--- config.mk ---
export PLATFORM = asap7
export DESIGN_NAME = keypad_scanner_flat
export DESIGN_NICKNAME = d
export VERILOG_FILES = /design/src/rtl/keypad_scanner_if.sv /design/src/rtl/keypad_scanner.sv /design/src/flat_wrapper.sv
export SDC_FILE = /design/constraint.sdc
export NUM_CORES = 1
export LEC_CHECK = 0
export BUFFER_PORTS_ARGS = -buffer_cell BUFx2_ASAP7_75t_R
export CAP_MARGIN = 10
export CORE_AREA = 2 2 16.5 9.5
export CORNER = TC
export DETAILED_ROUTE_END_ITERATION = 12
export DIE_AREA = 0 0 18.5 11.5
export PLACE_DENSITY = 0.57
export SLEW_MARGIN = 5
export SYNTH_ARGS = -nofsm -noshare
export SYNTH_HDL_FRONTEND = slang
export SYNTH_SLANG_ARGS = --single-unit
--- constraint.sdc ---
# times in ps, capacitances in fF
create_clock -name clk -period 432 [get_ports clk]
set_input_delay 43.2 -clock clk [delete_from_list [all_inputs] [get_ports clk]]
set_output_delay 43.2 -clock clk [all_outputs]
set_load 0.5 [all_outputs]
--- src/rtl/keypad_scanner_if.sv ---
// Keypad scanner bundle: matrix lines plus the confirmed-key handshake.
// Latency: none, wires only.
// Backpressure: key_valid is held by the scanner until key_ack; later presses overwrite the code and raise overrun.
interface keypad_scanner_if #(
    parameter int ROWS = 4,
    parameter int COLS = 4
);
    localparam int CODE_W = $clog2(ROWS * COLS + 1);

    logic [ROWS-1:0]   row_in;
    logic [COLS-1:0]   col_out;
    logic [CODE_W-1:0] key_code;
    logic              key_valid;
    logic              key_ack;
    logic              key_held;
    logic              overrun;

    // Scanner side: senses rows, drives strobes and the key report.
    modport master (
        input  row_in,
        input  key_ack,
        output col_out,
        output key_code,
        output key_valid,
        output key_held,
        output overrun
    );

    // Keypad and consumer side.
    modport slave (
        output row_in,
        output key_ack,
        input  col_out,
        input  key_code,
        input  key_valid,
        input  key_held,
        input  overrun
    );
endinterface

--- src/rtl/keypad_scanner.sv ---
// Matrix keypad scanner: column strobe, ghost rejection, press/release debounce, one report per press.
// Latency: press confirmed DEBOUNCE+1 cycles after the last-dwell sample; release after DEBOUNCE+1 quiet cycles.
// Backpressure: key_valid holds until key_ack; a new confirm while pending overwrites key_code and sets overrun.
module keypad_scanner #(
    parameter int ROWS     = 4,
    parameter int COLS     = 4,
    parameter int SCAN_DIV = 1000,
    parameter int DEBOUNCE = 16
) (
    input  logic             clk,
    input  logic             rst,
    keypad_scanner_if.master kp
);
    localparam int NO_KEY = ROWS * COLS;
    localparam int CODE_W = $clog2(ROWS * COLS + 1);
    localparam int RW     = (ROWS > 1) ? $clog2(ROWS) : 1;
    localparam int CW     = (COLS > 1) ? $clog2(COLS) : 1;
    localparam int DW     = $clog2(SCAN_DIV);
    localparam int BW     = $clog2(DEBOUNCE + 1);

    localparam logic [1:0] S_SCAN     = 2'd0;
    localparam logic [1:0] S_DEBOUNCE = 2'd1;
    localparam logic [1:0] S_PRESSED  = 2'd2;
    localparam logic [1:0] S_RELEASE  = 2'd3;

    localparam logic [DW-1:0]     DWELL_LAST  = DW'(SCAN_DIV - 1);
    localparam logic [BW-1:0]     DEB_LAST    = BW'(DEBOUNCE - 1);
    localparam logic [CW-1:0]     COL_LAST    = CW'(COLS - 1);
    localparam logic [CODE_W-1:0] NO_KEY_CODE = CODE_W'(NO_KEY);
    localparam logic [ROWS-1:0]   ROW_ONE     = ROWS'(1);
    localparam logic [COLS-1:0]   COL_ONE     = COLS'(1);

    logic [1:0]        r_state;
    logic [CW-1:0]     r_col_idx;
    logic [COLS-1:0]   r_col;
    logic [DW-1:0]     r_dwell;
    logic [BW-1:0]     r_deb_cnt;
    logic [ROWS-1:0]   r_cand_row;
    logic [CODE_W-1:0] r_cand_code;
    logic [CODE_W-1:0] r_key_code;
    logic              r_key_valid;
    logic              r_overrun;

    logic [RW-1:0]     w_row_idx;
    logic              w_one_hot;
    logic              w_row_match;
    logic              w_row_zero;
    logic              w_confirm;
    logic              w_handshake;
    logic [CW-1:0]     w_col_next_idx;
    logic [COLS-1:0]   w_col_next_oh;
    logic [CODE_W-1:0] w_cand_code;

    // Index of the active row; only meaningful when exactly one row is high.
    always_comb begin
        w_row_idx = '0;
        for (int i = 0; i < ROWS; i++) begin
            if (kp.row_in[i]) begin
                w_row_idx = RW'(i);
            end
        end
    end

    // Two or more rows in the same column cannot be resolved, so only a single row counts as a key.
    assign w_one_hot      = (kp.row_in != '0) && ((kp.row_in & (kp.row_in - ROW_ONE)) == '0);
    assign w_row_match    = (kp.row_in == r_cand_row);
    assign w_row_zero     = (kp.row_in == '0);
    assign w_cand_code    = CODE_W'(r_col_idx) * CODE_W'(ROWS) + CODE_W'(w_row_idx);
    assign w_col_next_idx = (r_col_idx == COL_LAST) ? '0 : r_col_idx + CW'(1);
    assign w_col_next_oh  = COL_ONE << w_col_next_idx;
    assign w_confirm      = (r_state == S_DEBOUNCE) && w_row_match && (r_deb_cnt == DEB_LAST);
    assign w_handshake    = r_key_valid && kp.key_ack;

    // Scan / debounce state machine with column strobe, dwell and stability counters.
    always_ff @(posedge clk or posedge rst) begin
        if (rst) begin
            r_state     <= S_SCAN;
            r_col_idx   <= '0;
            r_col       <= COL_ONE;
            r_dwell     <= '0;
            r_deb_cnt   <= '0;
            r_cand_row  <= '0;
            r_cand_code <= NO_KEY_CODE;
        end else begin
            case (r_state)
                S_SCAN: begin
                    if (r_dwell == DWELL_LAST) begin
                        r_dwell <= '0;
                        if (w_one_hot) begin
                            // Column stays frozen while the candidate is debounced.
                            r_cand_row  <= kp.row_in;
                            r_cand_code <= w_cand_code;
                            r_deb_cnt   <= '0;
                            r_state     <= S_DEBOUNCE;
                        end else begin
                            r_col_idx <= w_col_next_idx;
                            r_col     <= w_col_next_oh;
                        end
                    end else begin
                        r_dwell <= r_dwell + DW'(1);
                    end
                end
                S_DEBOUNCE: begin
                    if (w_row_match) begin
                        if (r_deb_cnt == DEB_LAST) begin
                            r_deb_cnt <= '0;
                            r_state   <= S_PRESSED;
                        end else begin
                            r_deb_cnt <= r_deb_cnt + BW'(1);
                        end
                    end else begin
                        r_deb_cnt <= '0;
                        r_dwell   <= '0;
                        r_col_idx <= w_col_next_idx;
                        r_col     <= w_col_next_oh;
                        r_state   <= S_SCAN;
                    end
                end
                S_PRESSED: begin
                    if (!w_row_match) begin
                        r_deb_cnt <= '0;
                        r_state   <= S_RELEASE;
                    end
                end
                S_RELEASE: begin
                    if (w_row_zero) begin
                        if (r_deb_cnt == DEB_LAST) begin
                            r_deb_cnt <= '0;
                            r_dwell   <= '0;
                            r_col_idx <= w_col_next_idx;
                            r_col     <= w_col_next_oh;
                            r_state   <= S_SCAN;
                        end else begin
                            r_deb_cnt <= r_deb_cnt + BW'(1);
                        end
                    end else if (w_row_match) begin
                        // Key bounced back: resume the hold without a new report.
                        r_deb_cnt <= '0;
                        r_state   <= S_PRESSED;
                    end else begin
                        r_deb_cnt <= '0;
                    end
                end
                default: begin
                    r_state <= S_SCAN;
                end
            endcase
        end
    end

    // Key report register: confirm beats ack; overrun is sticky until a handshake without a new overrun.
    always_ff @(posedge clk or posedge rst) begin
        if (rst) begin
            r_key_code  <= NO_KEY_CODE;
            r_key_valid <= 1'b0;
            r_overrun   <= 1'b0;
        end else begin
            if (w_confirm) begin
                r_key_code  <= r_cand_code;
                r_key_valid <= 1'b1;
            end else if (kp.key_ack) begin
                r_key_valid <= 1'b0;
            end

            if (w_confirm && r_key_valid && !kp.key_ack) begin
                r_overrun <= 1'b1;
            end else if (w_handshake) begin
                r_overrun <= 1'b0;
            end
        end
    end

    assign kp.col_out   = r_col;
    assign kp.key_code  = r_key_code;
    assign kp.key_valid = r_key_valid;
    assign kp.key_held  = (r_state == S_PRESSED) || (r_state == S_RELEASE);
    assign kp.overrun   = r_overrun;
endmodule

--- src/flat_wrapper.sv ---
// flat-port wrapper written by rule: the top's interface ports become plain ports
module keypad_scanner_flat 
#(
    parameter int ROWS     = 4,
    parameter int COLS     = 4,
    parameter int SCAN_DIV = 1000,
    parameter int DEBOUNCE = 16
)
  (clk, rst, kp_row_in, kp_key_ack, kp_col_out, kp_key_code, kp_key_valid, kp_key_held, kp_overrun);
  keypad_scanner_if #(.ROWS(ROWS), .COLS(COLS)) kp_i ();
  input  logic clk;
  input  logic rst;
  input wire logic [$bits(kp_i.row_in)-1:0] kp_row_in;
  input wire logic [$bits(kp_i.key_ack)-1:0] kp_key_ack;
  output wire logic [$bits(kp_i.col_out)-1:0] kp_col_out;
  output wire logic [$bits(kp_i.key_code)-1:0] kp_key_code;
  output wire logic [$bits(kp_i.key_valid)-1:0] kp_key_valid;
  output wire logic [$bits(kp_i.key_held)-1:0] kp_key_held;
  output wire logic [$bits(kp_i.overrun)-1:0] kp_overrun;
  assign kp_i.row_in = kp_row_in;
  assign kp_i.key_ack = kp_key_ack;
  assign kp_col_out = kp_i.col_out;
  assign kp_key_code = kp_i.key_code;
  assign kp_key_valid = kp_i.key_valid;
  assign kp_key_held = kp_i.key_held;
  assign kp_overrun = kp_i.overrun;
  keypad_scanner #(.ROWS(ROWS), .COLS(COLS), .SCAN_DIV(SCAN_DIV), .DEBOUNCE(DEBOUNCE)) u_core (.clk(clk), .rst(rst), .kp(kp_i));
endmodule
## Word level (Yosys, flattened, before mapping)

Index checks and enable logic that the tools add are counted.

| storage, ports and cells | value |
|---|---|
| bits of input ports | 7 |
| register bits after elaboration | 39 |
| output and inout port bits | 12 |
| logic and storage cells | 95 |

| operators by class | value |
|---|---|
| eq/ne operators | 17 |
| bitwise gates (word level) | 1 |
| reductions and logical operators | 20 |
| mux-type cells | 41 |
| shifts and indexed selects | 1 |
| add/sub/neg operators | 5 |

Operators by type and width:

| operator | count |
|---|---|
| 10-bit two-way mux | 4 |
| 2-bit two-way mux | 16 |
| 5-bit two-way mux | 6 |
| 10-bit one-hot mux with 3 select lines | 1 |
| 4-bit two-way mux | 5 |
| 5-bit one-hot mux with 4 select lines | 1 |
| 4-bit one-hot mux with 3 select lines | 1 |
| 6-bit AND reduction | 2 |
| 10-bit by 1-bit adder with 10-bit output, second input constant | 1 |
| 10-bit equality test, second input constant | 1 |
| 4-bit logical NOT | 2 |
| 2-bit by 1-bit inequality test with 1-bit output, second input constant | 4 |
| 2-bit one-hot mux with 4 select lines | 1 |
| 2-bit equality test, second input constant | 3 |
| 1-bit logical AND | 6 |
| 2-bit inequality test, second input constant | 3 |
| 3-bit inequality test, second input constant | 2 |
| 2-bit one-hot mux with 3 select lines | 1 |
| 3-bit AND reduction | 2 |
| 4-bit by 2-bit adder with 5-bit output | 1 |
| 5-bit by 1-bit adder with 5-bit output, second input constant | 1 |
| 5-bit by 4-bit equality test with 1-bit output, second input constant | 1 |
| 1-bit two-way mux | 5 |
| 4-bit AND | 1 |
| 13 further kinds | 14 |

## Depth between registers and ports, before layout

Gate-level depths: netlist of run 1.

| depth | value |
|---|---|
| depth after elaboration | 7 |
| depth in mapped cells | 9 |
| depth with buffers taken out | 6 |

## Worst setup path after synthesis of run 1

No wires, ideal clock.

| timing | value |
|---|---|
| kind | reg2reg |
| from | reg u_core.r_dwell[5] |
| to | reg u_core.r_cand_code[3] |
| cell stages (with the launch flop) | 9 |
| data arrival time | 294.9 ps |
| required time | 413.2 ps |
| buffers on the path | 2 |
| setup time | 18.8 ps |
| path slack | 118.2 ps |
| period minus slack after synthesis | 313.8 ps |
| path through | DFFASRHQNx1 > OR4x1 > OR4x1 > AO31x2 > OR2x2 > BUFx6f > BUFx6f > NAND2x1 > OA21x2 |

| between the ends | value |
|---|---|
| cells in the longest elaborated chain, start to end | 2 |

RTL lines:

| what | RTL line | text |
|---|---|---|
| start, declared | keypad_scanner.sv:36 | `logic [DW-1:0] r_dwell;` |
| start signal, assigned | keypad_scanner.sv:100 | `r_dwell <= r_dwell + DW'(1);` |
| 10-bit equality test | keypad_scanner.sv:87 | `if (r_dwell == DWELL_LAST) begin` |
| 3-bit AND reduction (no source line) | - |  |
| end signal, assigned | keypad_scanner.sv:92 | `r_cand_code <= w_cand_code;` |
| end, declared | keypad_scanner.sv:39 | `logic [CODE_W-1:0] r_cand_code;` |

No other way between the ends.
A chain may end at the register's enable or synchronous reset.

## Worst setup path in the final report of run 1

| timing | value |
|---|---|
| from | reg u_core.r_deb_cnt[0] |
| to | reg u_core.r_dwell[8] |

| between the ends | value |
|---|---|
| cells in the longest elaborated chain, start to end | 3 |

RTL lines:

| what | RTL line | text |
|---|---|---|
| start, declared | keypad_scanner.sv:37 | `logic [BW-1:0] r_deb_cnt;` |
| start signal, assigned | keypad_scanner.sv:109 | `r_deb_cnt <= r_deb_cnt + BW'(1);` |
| start signal, assigned | keypad_scanner.sv:134 | `r_deb_cnt <= r_deb_cnt + BW'(1);` |
| 5-bit by 4-bit equality test with 1-bit output | keypad_scanner.sv:127 | `if (r_deb_cnt == DEB_LAST) begin` |
| 2-bit by 1-bit inequality test with 1-bit output (no source line) | - |  |
| 4-bit AND reduction (no source line) | - |  |

No other way between the ends.

==> impl_metrics.toml, run 1 <==
[sta]
unrepaired_setup_endpoints_after_global_routing = "false"
fin_worst_skew_ps = 3.88
finalWorstPathRequiredPeriod_ps = 344
count_of_endpoints_failing_hold_in_the_final_timing_report = 0
finalMaxSlewViolations = 0
worst_pin_slew_ps = 155
setup_tns_ps = 0
period_share = 0.795
setup_viol_count_final = 0
slew-limit-headroom = 0.517
max_clock_freq_ghz = 2.91
finalHoldWorstSlack_ps = 9.72

[clock_tree]
cts-root-buf = "BUFx4_ASAP7_75t_R"
postCtsSetupRepairBufs = 0
cts_buffers = 5
cts_hold_repair.buffers = 0
tritoncts = "done"
clock_tree.htree_level_count = 2
clkTransAtPathRegs_ps = 25
number_of_clock_sinks = 39
clkLatencyLatePin_ps = 57
post_cts_resized = 0
clockBufferDepth = 2

[worst_setup_path]
worst-path-max-fanout = 20
path_delay_family = "simple AND/OR/NAND/NOR gates"
critical_path_class = "register to register"
cpPeakStageDelay_ps = 83
r2r_slack_ps = 88
critical_path_arrival_ps = 383
worst_setup_path_start_kind = "register"
cpMostUsedCell = "OR4x1_ASAP7_75t_R"
cp_data_required_time_ps = 472
cpMaxStageDelayCell = "DFFASRHQNx1_ASAP7_75t_R"
worstSetupEndpointType = "register"
r2r_end = "u_core.r_dwell[8]"
rr_startpoint = "u_core.r_deb_cnt[0]"
worstPathBufferInverterCount = 0
crit_chain = "OR4x1 > OR4x1 > AO22x2 > OR3x1 > NAND2x1 > AND3x2"
timing.reg2reg.worst_path_depth = 6

[die]
placementRows = 27
top_level_ports = 19
initial_utilization = 0.294
floorplan.core_area_um2 = 105
fp.dieH_um = 11.5
die_w_um = 18.5
die_area_um2 = 213

[synthesis]
synth.area.top_cells = "DFFASRHQNx1_ASAP7_75t_R (48%), OA21x2_ASAP7_75t_R (6.9%), NAND2x1_ASAP7_75t_R (6.5%)"
share_of_yosys_cell_area_claimed_by_the_top_area_cell_type = 0.478
synthAdderAreaFrac = 0
synth-seq-area-share = 0.478
synth_compound_gate_area_share = 0.195
synth_cells = 211
synth_comb_area_leader = "simple AND/OR/NAND/NOR gates"
synth_cell_types = 25
yosys_warnings = 1
dominantRegCellSynth = "DFFASRHQNx1_ASAP7_75t_R"
yosysMostFrequentCell = "DFFASRHQNx1_ASAP7_75t_R"
synth-simple-area-share = 0.217
synthArstFlopShare = 1.00
post_synth.cell_area_avg_um2 = 0.146
synth_top_cell_by_area = "DFFASRHQNx1_ASAP7_75t_R"
synthesis.area_um2 = 30.9
synth-seq-cells = 39
synth_xor_xnor_area_share = 0.0363
yosys-top-cells-count = "DFFASRHQNx1_ASAP7_75t_R (39), INVx1_ASAP7_75t_R (26), NAND2x1_ASAP7_75t_R (23)"

[global_routing]
grt_first_pass_wirelength_um = 894
maximum_number_of_pins_on_one_net_before_global_route_repair = 26
grt_usage = 0.0330
vias_in_the_first_global_route = 1792
grt_overflow = 0

[power]
share_comb_of_total_power = 0.394
static-leakage-power_nw = 24.3
clk_pwr_share = 0.224
cellInternalPower_mw = 0.207
power_frac_seq = 0.382
power.density_cell_area_nw_per_um2 = 9510
vdd_drop_max_mv = 2.18
power.share.switching = 0.387
power.net_switching_mw = 0.131

[placed_design]
dp_hpwl_um = 422
place.port_buffers = 18
gp_congestion = 0.538

[detailed_routing]
route.layer.m2.wl_um = 290
m3_length_um = 215
vias_per_cell = 6.48
drt-pass1-iter-count = 2
vias = 2081
wirelength_um = 570
detail_route.wl_per_cell_um = 1.78
m4_wirelength_um = 50
route.detailed.drc = 0
detailedRoute.firstIterationViolations = 50
antenna_violating_nets_post_route = 0

[cells_and_area]
layout.core_utilization = 0.338
num_antenna_cells = 0
multi_input_comb_area_um2 = 13.9
final_nets = 273
syn_to_final_growth_pct = 15.0
share_of_cells_above_drive_strength_1 = 0.273
number_of_fillers_in_the_final_layout = 514
sequential_cell_area_um2 = 14.8

[hold_path]
worst_hold_path_type = "input port to register"
min_path_cells = 3
min_from = "kp_key_ack"
hold_path_end = "u_core.kp.key_valid"

[status]
run_status = "finished clean"

[run]
maxcap_violations = 0
-- metrics by stage --
stage	setup WS, ps	power, mW	cell area (um2)	cells
2_1_floorplan	118	0.253	32.6	249
3_3_place_gp	98.0	0.266	34.6	313
3_5_place_dp	93.0	0.266	34.6	313
4_1_cts	91.3	0.341	35.6	321
5_1_grt	79.7	0.353	35.6	321
6_report	88.4	0.338	35.6	321
-- power groups by stage --
stage / Combinational (mW) / Sequential, mW / Clock [mW]
after floorplan: 0.127 / 0.125 / 0
after global placement: 0.134 / 0.132 / 0
after detailed placement: 0.135 / 0.131 / 0
after CTS: 0.135 / 0.129 / 0.0769
after global routing: 0.141 / 0.131 / 0.0808
final: 0.133 / 0.129 / 0.0757
-- registers in the layout (all words and copies together), names as in the netlist --
signal	cells
u_core.r_deb_cnt	5
u_core.kp.key_code	5
u_core.r_cand_code	5
u_core.r_dwell	10
u_core.r_col_idx	2
u_core.r_cand_row	4
u_core.kp.key_valid	1
u_core.r_state	2
u_core.kp.col_out	4
u_core.kp.overrun	1
-- how the worst max path moves through the flow --
| stage | depth (start not counted) | slack, ps | start | end |
|---|---|---|---|---|
| finish | 6 | 88 | u_core.r_deb_cnt[0] | u_core.r_dwell[8] |
| global placement | 6 | 98 | u_core.r_deb_cnt[0] | u_core.r_dwell[8] |
| floorplan | 8 | 118 | u_core.r_dwell[5] | u_core.r_cand_code[3] |
| global route | 6 | 80 | u_core.r_deb_cnt[0] | u_core.r_dwell[8] |
| detailed placement | 6 | 93 | u_core.r_deb_cnt[0] | u_core.r_dwell[8] |
| CTS | 6 | 91 | u_core.r_deb_cnt[0] | u_core.r_dwell[8] |
-- cells by family (layout without fill, tap and decap cells) --
group,Yosys count,count (layout)
buf+inv,36,54
compound gates,54,54
flops,39,39
simple gates,74,74
xor+xnor,7,7
other cells,1,39
-- worst reg2reg max path, stage delays in order, from the launching register on --
cell and delay (ps):
DFFASRHQNx1_ASAP7_75t_R 83, OR4x1_ASAP7_75t_R 55, OR4x1_ASAP7_75t_R 44, AO22x2_ASAP7_75t_R 53, OR3x1_ASAP7_75t_R 50, NAND2x1_ASAP7_75t_R 13
AND3x2_ASAP7_75t_R 29
-- metal layers --
layer / vias up / part of all wire / track usage
M3: 102 / 0.38 / 0.0467
M4: 17 / 0.088 / 0.0188
M6: 0 / 0 / 0
M1: 781 / - / -
M5: 0 / 0.023 / 0.00931
M7: - / 0 / 0
M2: 1181 / 0.51 / 0.0891
-- placed cells by master, fill, tap and decap left out --
cell,count
OA21x2_ASAP7_75t_R,21
AOI22x1_ASAP7_75t_R,1
AND4x1_ASAP7_75t_R,2
XNOR2x2_ASAP7_75t_R,3
OAI22x1_ASAP7_75t_R,2
AND3x2_ASAP7_75t_R,1
XOR2x2_ASAP7_75t_R,4
BUFx6f_ASAP7_75t_R,1
AOI21x1_ASAP7_75t_R,5
INVx3_ASAP7_75t_R,1
AND3x1_ASAP7_75t_R,6
OA211x2_ASAP7_75t_R,4
NAND2x1_ASAP7_75t_R,23
INVx1_ASAP7_75t_R,26
AO21x1_ASAP7_75t_R,8
AO31x2_ASAP7_75t_R,1
BUFx10_ASAP7_75t_R,1
NOR2x1_ASAP7_75t_R,6
TIEHIx1_ASAP7_75t_R,39
OR2x2_ASAP7_75t_R,3
BUFx3_ASAP7_75t_R,1
AND2x2_ASAP7_75t_R,6
OR3x1_ASAP7_75t_R,14
DFFASRHQNx1_ASAP7_75t_R,39
AO22x2_ASAP7_75t_R,2
BUFx8_ASAP7_75t_R,1
BUFx4_ASAP7_75t_R,5
OR4x1_ASAP7_75t_R,13
OAI21x1_ASAP7_75t_R,10
BUFx2_ASAP7_75t_R,18
-- layout make-up --
cell class,instances,area share
clock inverters,1,0.00205
tie cells,39,0.0480
repair buffers,20,0.0435
inverters,26,0.0320
multi-input cells,135,0.390
well taps,54,0.0443
flip-flops and latches,39,0.416
clock buffers,7,0.0250
Power figures use the tool's default switching activity.
==> run 2, diff against run 1 <==
==> constraint.sdc (replaced) <==
# times in ps, capacitances in fF
create_clock -name clk -period 320 [get_ports clk]
set_input_delay 32 -clock clk [delete_from_list [all_inputs] [get_ports clk]]
set_output_delay 32 -clock clk [all_outputs]
set_load 0.5 [all_outputs]
==> run 2 against run 1 <==
Against the previous run: critical path depth unchanged; first-iteration DRC count is 48% lower; flip-flop and latch count unchanged; global-route usage about the same; wire length increased by 3.2%; combinational power is 54% higher; cell count grew 6.2%; setup slack got worse by 81 ps; highest routed layer unchanged.
==> impl_metrics.toml, run 2 (synthesis results as in run 1) <==
[detailed_routing]
m4_wirelength_um = 54
detailedRoute.firstIterationViolations = 26
antenna_violating_nets_post_route = 0
drt-pass1-iter-count = 2
route.layer.m2.wl_um = 310
detail_route.wl_per_cell_um = 1.72
vias_per_cell = 6.25
route.detailed.drc = 0
m3_length_um = 207
wirelength_um = 588
vias = 2132

[hold_path]
min_from = "kp_row_in[0]"
worst_hold_path_type = "input port to register"
min_path_cells = 2
hold_path_end = "u_core.r_cand_row[0]"

[clock_tree]
clockBufferDepth = 2
clkTransAtPathRegs_ps = 23
cts-root-buf = "BUFx4_ASAP7_75t_R"
number_of_clock_sinks = 39
cts_buffers = 5
tritoncts = "done"
clkLatencyLatePin_ps = 56
clock_tree.htree_level_count = 2

[worst_setup_path]
timing.reg2reg.worst_path_depth = 6
worstSetupEndpointType = "register"
worst-path-max-fanout = 5
critical_path_class = "register to register"
r2r_end = "u_core.r_deb_cnt[1]"
cpMaxStageDelayCell = "DFFASRHQNx1_ASAP7_75t_R"
cpPeakStageDelay_ps = 66
critical_path_arrival_ps = 351
cpMostUsedCell = "OR4x1_ASAP7_75t_R"
r2r_slack_ps = 7
cp_data_required_time_ps = 358
rr_startpoint = "u_core.r_dwell[8]"
crit_chain = "OR4x1 > OR4x1 > AO31x2 > OR4x1 > OA211x2 > AOI22x1"
worst_setup_path_start_kind = "register"

[power]
power_frac_seq = 0.360
vdd_drop_max_mv = 2.84
share_comb_of_total_power = 0.431
cellInternalPower_mw = 0.294
power.net_switching_mw = 0.181
power.density_cell_area_nw_per_um2 = 12800
static-leakage-power_nw = 27.3
power.share.switching = 0.381
clk_pwr_share = 0.209

[placed_design]
detailedPlace.worstSlack_ps = 5.12
gp_congestion = 0.544
dp_hpwl_um = 446
post_place_instance_area_um2 = 36.0
place.port_buffers = 18

[cells_and_area]
most-common-layout-cells = "DFFASRHQNx1_ASAP7_75t_R (39), TIEHIx1_ASAP7_75t_R (39), INVx1_ASAP7_75t_R (26)"
number_of_fillers_in_the_final_layout = 521
layout.core_utilization = 0.354
post-route-cell-area_um2 = 37.2
num_antenna_cells = 0
largest_register_ffs = 10
syn_to_final_growth_pct = 20.4
final_nets = 293
share_of_cells_above_drive_strength_1 = 0.324
most_flops_register = "u_core.r_dwell"
multi_input_comb_area_um2 = 13.9
sequential_cell_area_um2 = 14.8

[die]
die_area_um2 = 213
die_w_um = 18.5
top_level_ports = 19
fp.dieH_um = 11.5
placementRows = 27
initial_utilization = 0.294
floorplan.core_area_um2 = 105

[global_routing]
vias_in_the_first_global_route = 1778
grt_usage = 0.0333
maximum_number_of_pins_on_one_net_before_global_route_repair = 20
grt_first_pass_wirelength_um = 914
grt_overflow = 0

[sta]
finalWorstPathRequiredPeriod_ps = 313
unrepaired_setup_endpoints_after_global_routing = "false"
fin_worst_skew_ps = 2.99
setup_viol_count_final = 0
finalMaxSlewViolations = 0
slew-limit-headroom = 0.632
setup_tns_ps = 0
worst_pin_slew_ps = 118
finalHoldWorstSlack_ps = 4.16
max_clock_freq_ghz = 3.20
period_share = 0.977
setup_ws_ps = 7.42
count_of_endpoints_failing_hold_in_the_final_timing_report = 0

[status]
run_status = "finished clean"

[run]
maxcap_violations = 0
## run 2: what timing repair did
item | CTS | global route
gates resized for setup | 0 | 1
endpoints found under the setup margin | 0 | 8
setup buffers | 0 | 1
endpoints found under the hold margin | 7 | 0
hold buffers | 2 | 0
## run 2: through the flow
stage          power (mW)  std cells
6_report            0.475        341
5_1_grt             0.494        341
4_1_cts             0.475        340
3_5_place_dp        0.377        330
3_3_place_gp        0.376        330
2_1_floorplan       0.341        249
## run 2: worst max-delay path by stage
stage / start / to / cells after the start
final: u_core.r_dwell[8] / u_core.r_deb_cnt[1] / 6
after global routing: u_core.r_deb_cnt[2] / u_core.r_dwell[8] / 6
after CTS: u_core.r_dwell[1] / u_core.r_cand_code[2] / 6
after detailed placement: u_core.r_dwell[1] / u_core.r_deb_cnt[1] / 6
after global placement: u_core.r_dwell[1] / u_core.r_deb_cnt[1] / 6
after floorplan: u_core.r_dwell[5] / u_core.r_cand_code[3] / 8
## run 2: layout make-up
cell class | instances | share of cell area
sequential | 39 | 0.397
tap | 54 | 0.0423
multi-input combinational | 135 | 0.373
timing repair buffer | 40 | 0.0862
inverter | 26 | 0.0306
tie | 39 | 0.0458
clock buffer | 8 | 0.0251
## run 2: layer usage
layer | part of all wire | GRT usage
M2 | 0.53 | 0.0959
M3 | 0.35 | 0.0433
M4 | 0.092 | 0.0184
M5 | 0.026 | 0.00836
M6 | 0 | 0
M7 | 0 | 0
## run 2: power by group through the flow
stage | Clock [mW] | Combinational, mW | Sequential, mW
floorplan | 0 | 0.172 | 0.169
CTS | 0.100 | 0.202 | 0.172
global placement | 0 | 0.201 | 0.175
finish | 0.0993 | 0.205 | 0.171
global route | 0.105 | 0.216 | 0.173
detailed placement | 0 | 0.201 | 0.175
## run 2: critical path, delay by kind of cell, from the launching register on
family,cells,cell delay [ps]
and+or+nand+nor,3,143
AOI/OAI and AO/OA,3,85
DFF,1,66
==> run 3, diff against run 2 <==
--- a/config.mk
+++ b/config.mk
@@ -9,9 +9,12 @@
 export CAP_MARGIN = 10
 export CORE_AREA = 2 2 16.5 9.5
 export CORNER = TC
+export CTS_CLUSTER_DIAMETER = 8
 export DETAILED_ROUTE_END_ITERATION = 12
 export DIE_AREA = 0 0 18.5 11.5
+export GPL_ROUTABILITY_DRIVEN = 1
 export PLACE_DENSITY = 0.57
+export RECOVER_POWER = 100
 export SLEW_MARGIN = 5
 export SYNTH_ARGS = -nofsm -noshare
 export SYNTH_HDL_FRONTEND = slang
==> run 3 against run 2 <==
Against the previous run: critical path depth did not move; non-clock buffer count did not move; cell count did not move; sequential share of layout area rose by 0.11 points; utilization fell by 0.097 points; fmax fell by 0.27%; die area did not move; final area fell by 0.27%; register-to-register slack barely moved; via count fell by 0.28%; combinational power barely moved; largest power group unchanged; highest routed layer unchanged.
==> impl_metrics.toml, run 3 (synthesis results as in run 1) <==
[sta]
period_share = 0.979
setup_tns_ps = 0
worst_pin_slew_ps = 116
max_clock_freq_ghz = 3.19
setup_viol_count_final = 0
setup_ws_ps = 6.57
slew-limit-headroom = 0.639
finalWorstPathRequiredPeriod_ps = 313
fin_worst_skew_ps = 3.65
count_of_endpoints_failing_hold_in_the_final_timing_report = 0
finalMaxSlewViolations = 0
unrepaired_setup_endpoints_after_global_routing = "false"

[clock_tree]
clock_tree.htree_level_count = 2
clockBufferDepth = 2
clkTransAtPathRegs_ps = 23
cts_buffers = 5
number_of_clock_sinks = 39
cts-root-buf = "BUFx4_ASAP7_75t_R"
clkLatencyLatePin_ps = 56
tritoncts = "done"

[placed_design]
place.port_buffers = 18
dp_hpwl_um = 446
gp_congestion = 0.544
detailedPlace.worstSlack_ps = 5.12
place.detailed.instances = 330

[cells_and_area]
most_flops_register = "u_core.r_dwell"
fin_cells = 341
final_nets = 293
largest_register_ffs = 10
most-common-layout-cells = "DFFASRHQNx1_ASAP7_75t_R (39), TIEHIx1_ASAP7_75t_R (39), BUFx2_ASAP7_75t_R (28)"
syn_to_final_growth_pct = 20.1
num_antenna_cells = 0
share_of_cells_above_drive_strength_1 = 0.324

[worst_setup_path]
critical_path_arrival_ps = 350
worst_setup_path_start_kind = "register"
rr_startpoint = "u_core.r_dwell[8]"
r2r_end = "u_core.r_deb_cnt[1]"
crit_chain = "OR4x1 > OR4x1 > AO31x2 > OR4x1 > OA211x2 > AOI22x1"
cpMaxStageDelayCell = "DFFASRHQNx1_ASAP7_75t_R"
worstSetupEndpointType = "register"
cp_data_required_time_ps = 357
r2r_slack_ps = 7
worst-path-max-fanout = 5
cpMostUsedCell = "OR4x1_ASAP7_75t_R"
timing.reg2reg.worst_path_depth = 6
worstPathBufferInverterCount = 0
path_delay_family = "simple AND/OR/NAND/NOR gates"
cpPeakStageDelay_ps = 66
critical_path_class = "register to register"

[global_routing]
vias_in_the_first_global_route = 1778
grt_usage = 0.0333
maximum_number_of_pins_on_one_net_before_global_route_repair = 20
grt_overflow = 0
grt_first_pass_wirelength_um = 914

[detailed_routing]
route.detailed.drc = 0
detail_route.wl_per_cell_um = 1.72
detailedRoute.firstIterationViolations = 22
antenna_violating_nets_post_route = 0
vias = 2126
drt-pass1-iter-count = 2
vias_per_cell = 6.23
wirelength_um = 587

[die]
die_w_um = 18.5
die_area_um2 = 213
initial_utilization = 0.294
placementRows = 27
top_level_ports = 19
fp.dieH_um = 11.5
floorplan.core_area_um2 = 105

[hold_path]
min_path_cells = 2
hold_path_end = "u_core.r_cand_row[0]"
min_from = "kp_row_in[0]"
worst_hold_path_type = "input port to register"

[status]
run_status = "finished clean"

[power]
power.density_cell_area_nw_per_um2 = 12700
vdd_drop_max_mv = 2.84
static-leakage-power_nw = 27.0

[run]
maxcap_violations = 0
[run 3: cell types whose count changed in the layout (fill, tap and decap cells not counted)]
cell               delta
BUFx2_ASAP7_75t_R     +7
BUFx3_ASAP7_75t_R     -7
[run 3: worst max-delay path by stage]
stage,slack [ps],depth (start not counted),from,endpoint
after global routing,4,6,u_core.r_deb_cnt[2],u_core.r_dwell[8]
after floorplan,6,8,u_core.r_dwell[5],u_core.r_cand_code[3]
after detailed placement,5,6,u_core.r_dwell[1],u_core.r_deb_cnt[1]
after CTS,3,6,u_core.r_dwell[1],u_core.r_cand_code[2]
final,7,6,u_core.r_dwell[8],u_core.r_deb_cnt[1]
after global placement,10,6,u_core.r_dwell[1],u_core.r_deb_cnt[1]
[run 3: worst register-to-register path, stage delays in order (launching register included)]
cell and delay [ps]:
DFFASRHQNx1_ASAP7_75t_R 66, OR4x1_ASAP7_75t_R 55, OR4x1_ASAP7_75t_R 50, AO31x2_ASAP7_75t_R 31, OR4x1_ASAP7_75t_R 39, OA211x2_ASAP7_75t_R 39, AOI22x1_ASAP7_75t_R 14
[run 3: through the flow]
step | instance area [um2] | hold slack, ps | utilization | power [mW]
5_1_grt | 37.1 | 1.48 | 0.353 | 0.492
6_report | 37.1 | 4.13 | 0.353 | 0.473
4_1_cts | 37.1 | 2.77 | 0.353 | 0.475
3_5_place_dp | 36.0 | 58.7 | 0.343 | 0.377
3_3_place_gp | 36.0 | 56.9 | 0.343 | 0.376
2_1_floorplan | 32.6 | 42.7 | - | 0.341
[run 3: repair_timing]
action	4_1_cts	5_1_grt
hold buffers	2	0
setup endpoints to repair	0	8
endpoints found under the hold margin	7	0
gates resized for setup	0	1
setup buffers	0	1
[run 3: power breakdown]
part	switching, mW	internal, mW	leakage, nW
sequential	0.0272	0.144	6.33
combinational	0.106	0.0966	19.5
clock	0.0465	0.0521	1.14
total	0.180	0.293	27.0
[run 3: area by class of cell]
type                       count  area, um2
tap                           54       1.57
timing repair buffer          40       3.11
clock buffer                   8      0.933
sequential                    39       14.8
multi-input combinational    135       13.9
tie                           39       1.71
fill                         520       68.0
inverter                      26       1.14
[run 3: per-layer routing]
layer / wire [um] / up-vias / global-route usage / share of wire
M7: 0 / - / 0 / 0
M6: 0 / 0 / 0 / 0
M5: 15 / 0 / 0.00836 / 0.026
M4: 59 / 12 / 0.0184 / 0.10
M3: 205 / 101 / 0.0433 / 0.35
M2: 306 / 1192 / 0.0959 / 0.52
M1: - / 821 / - / -
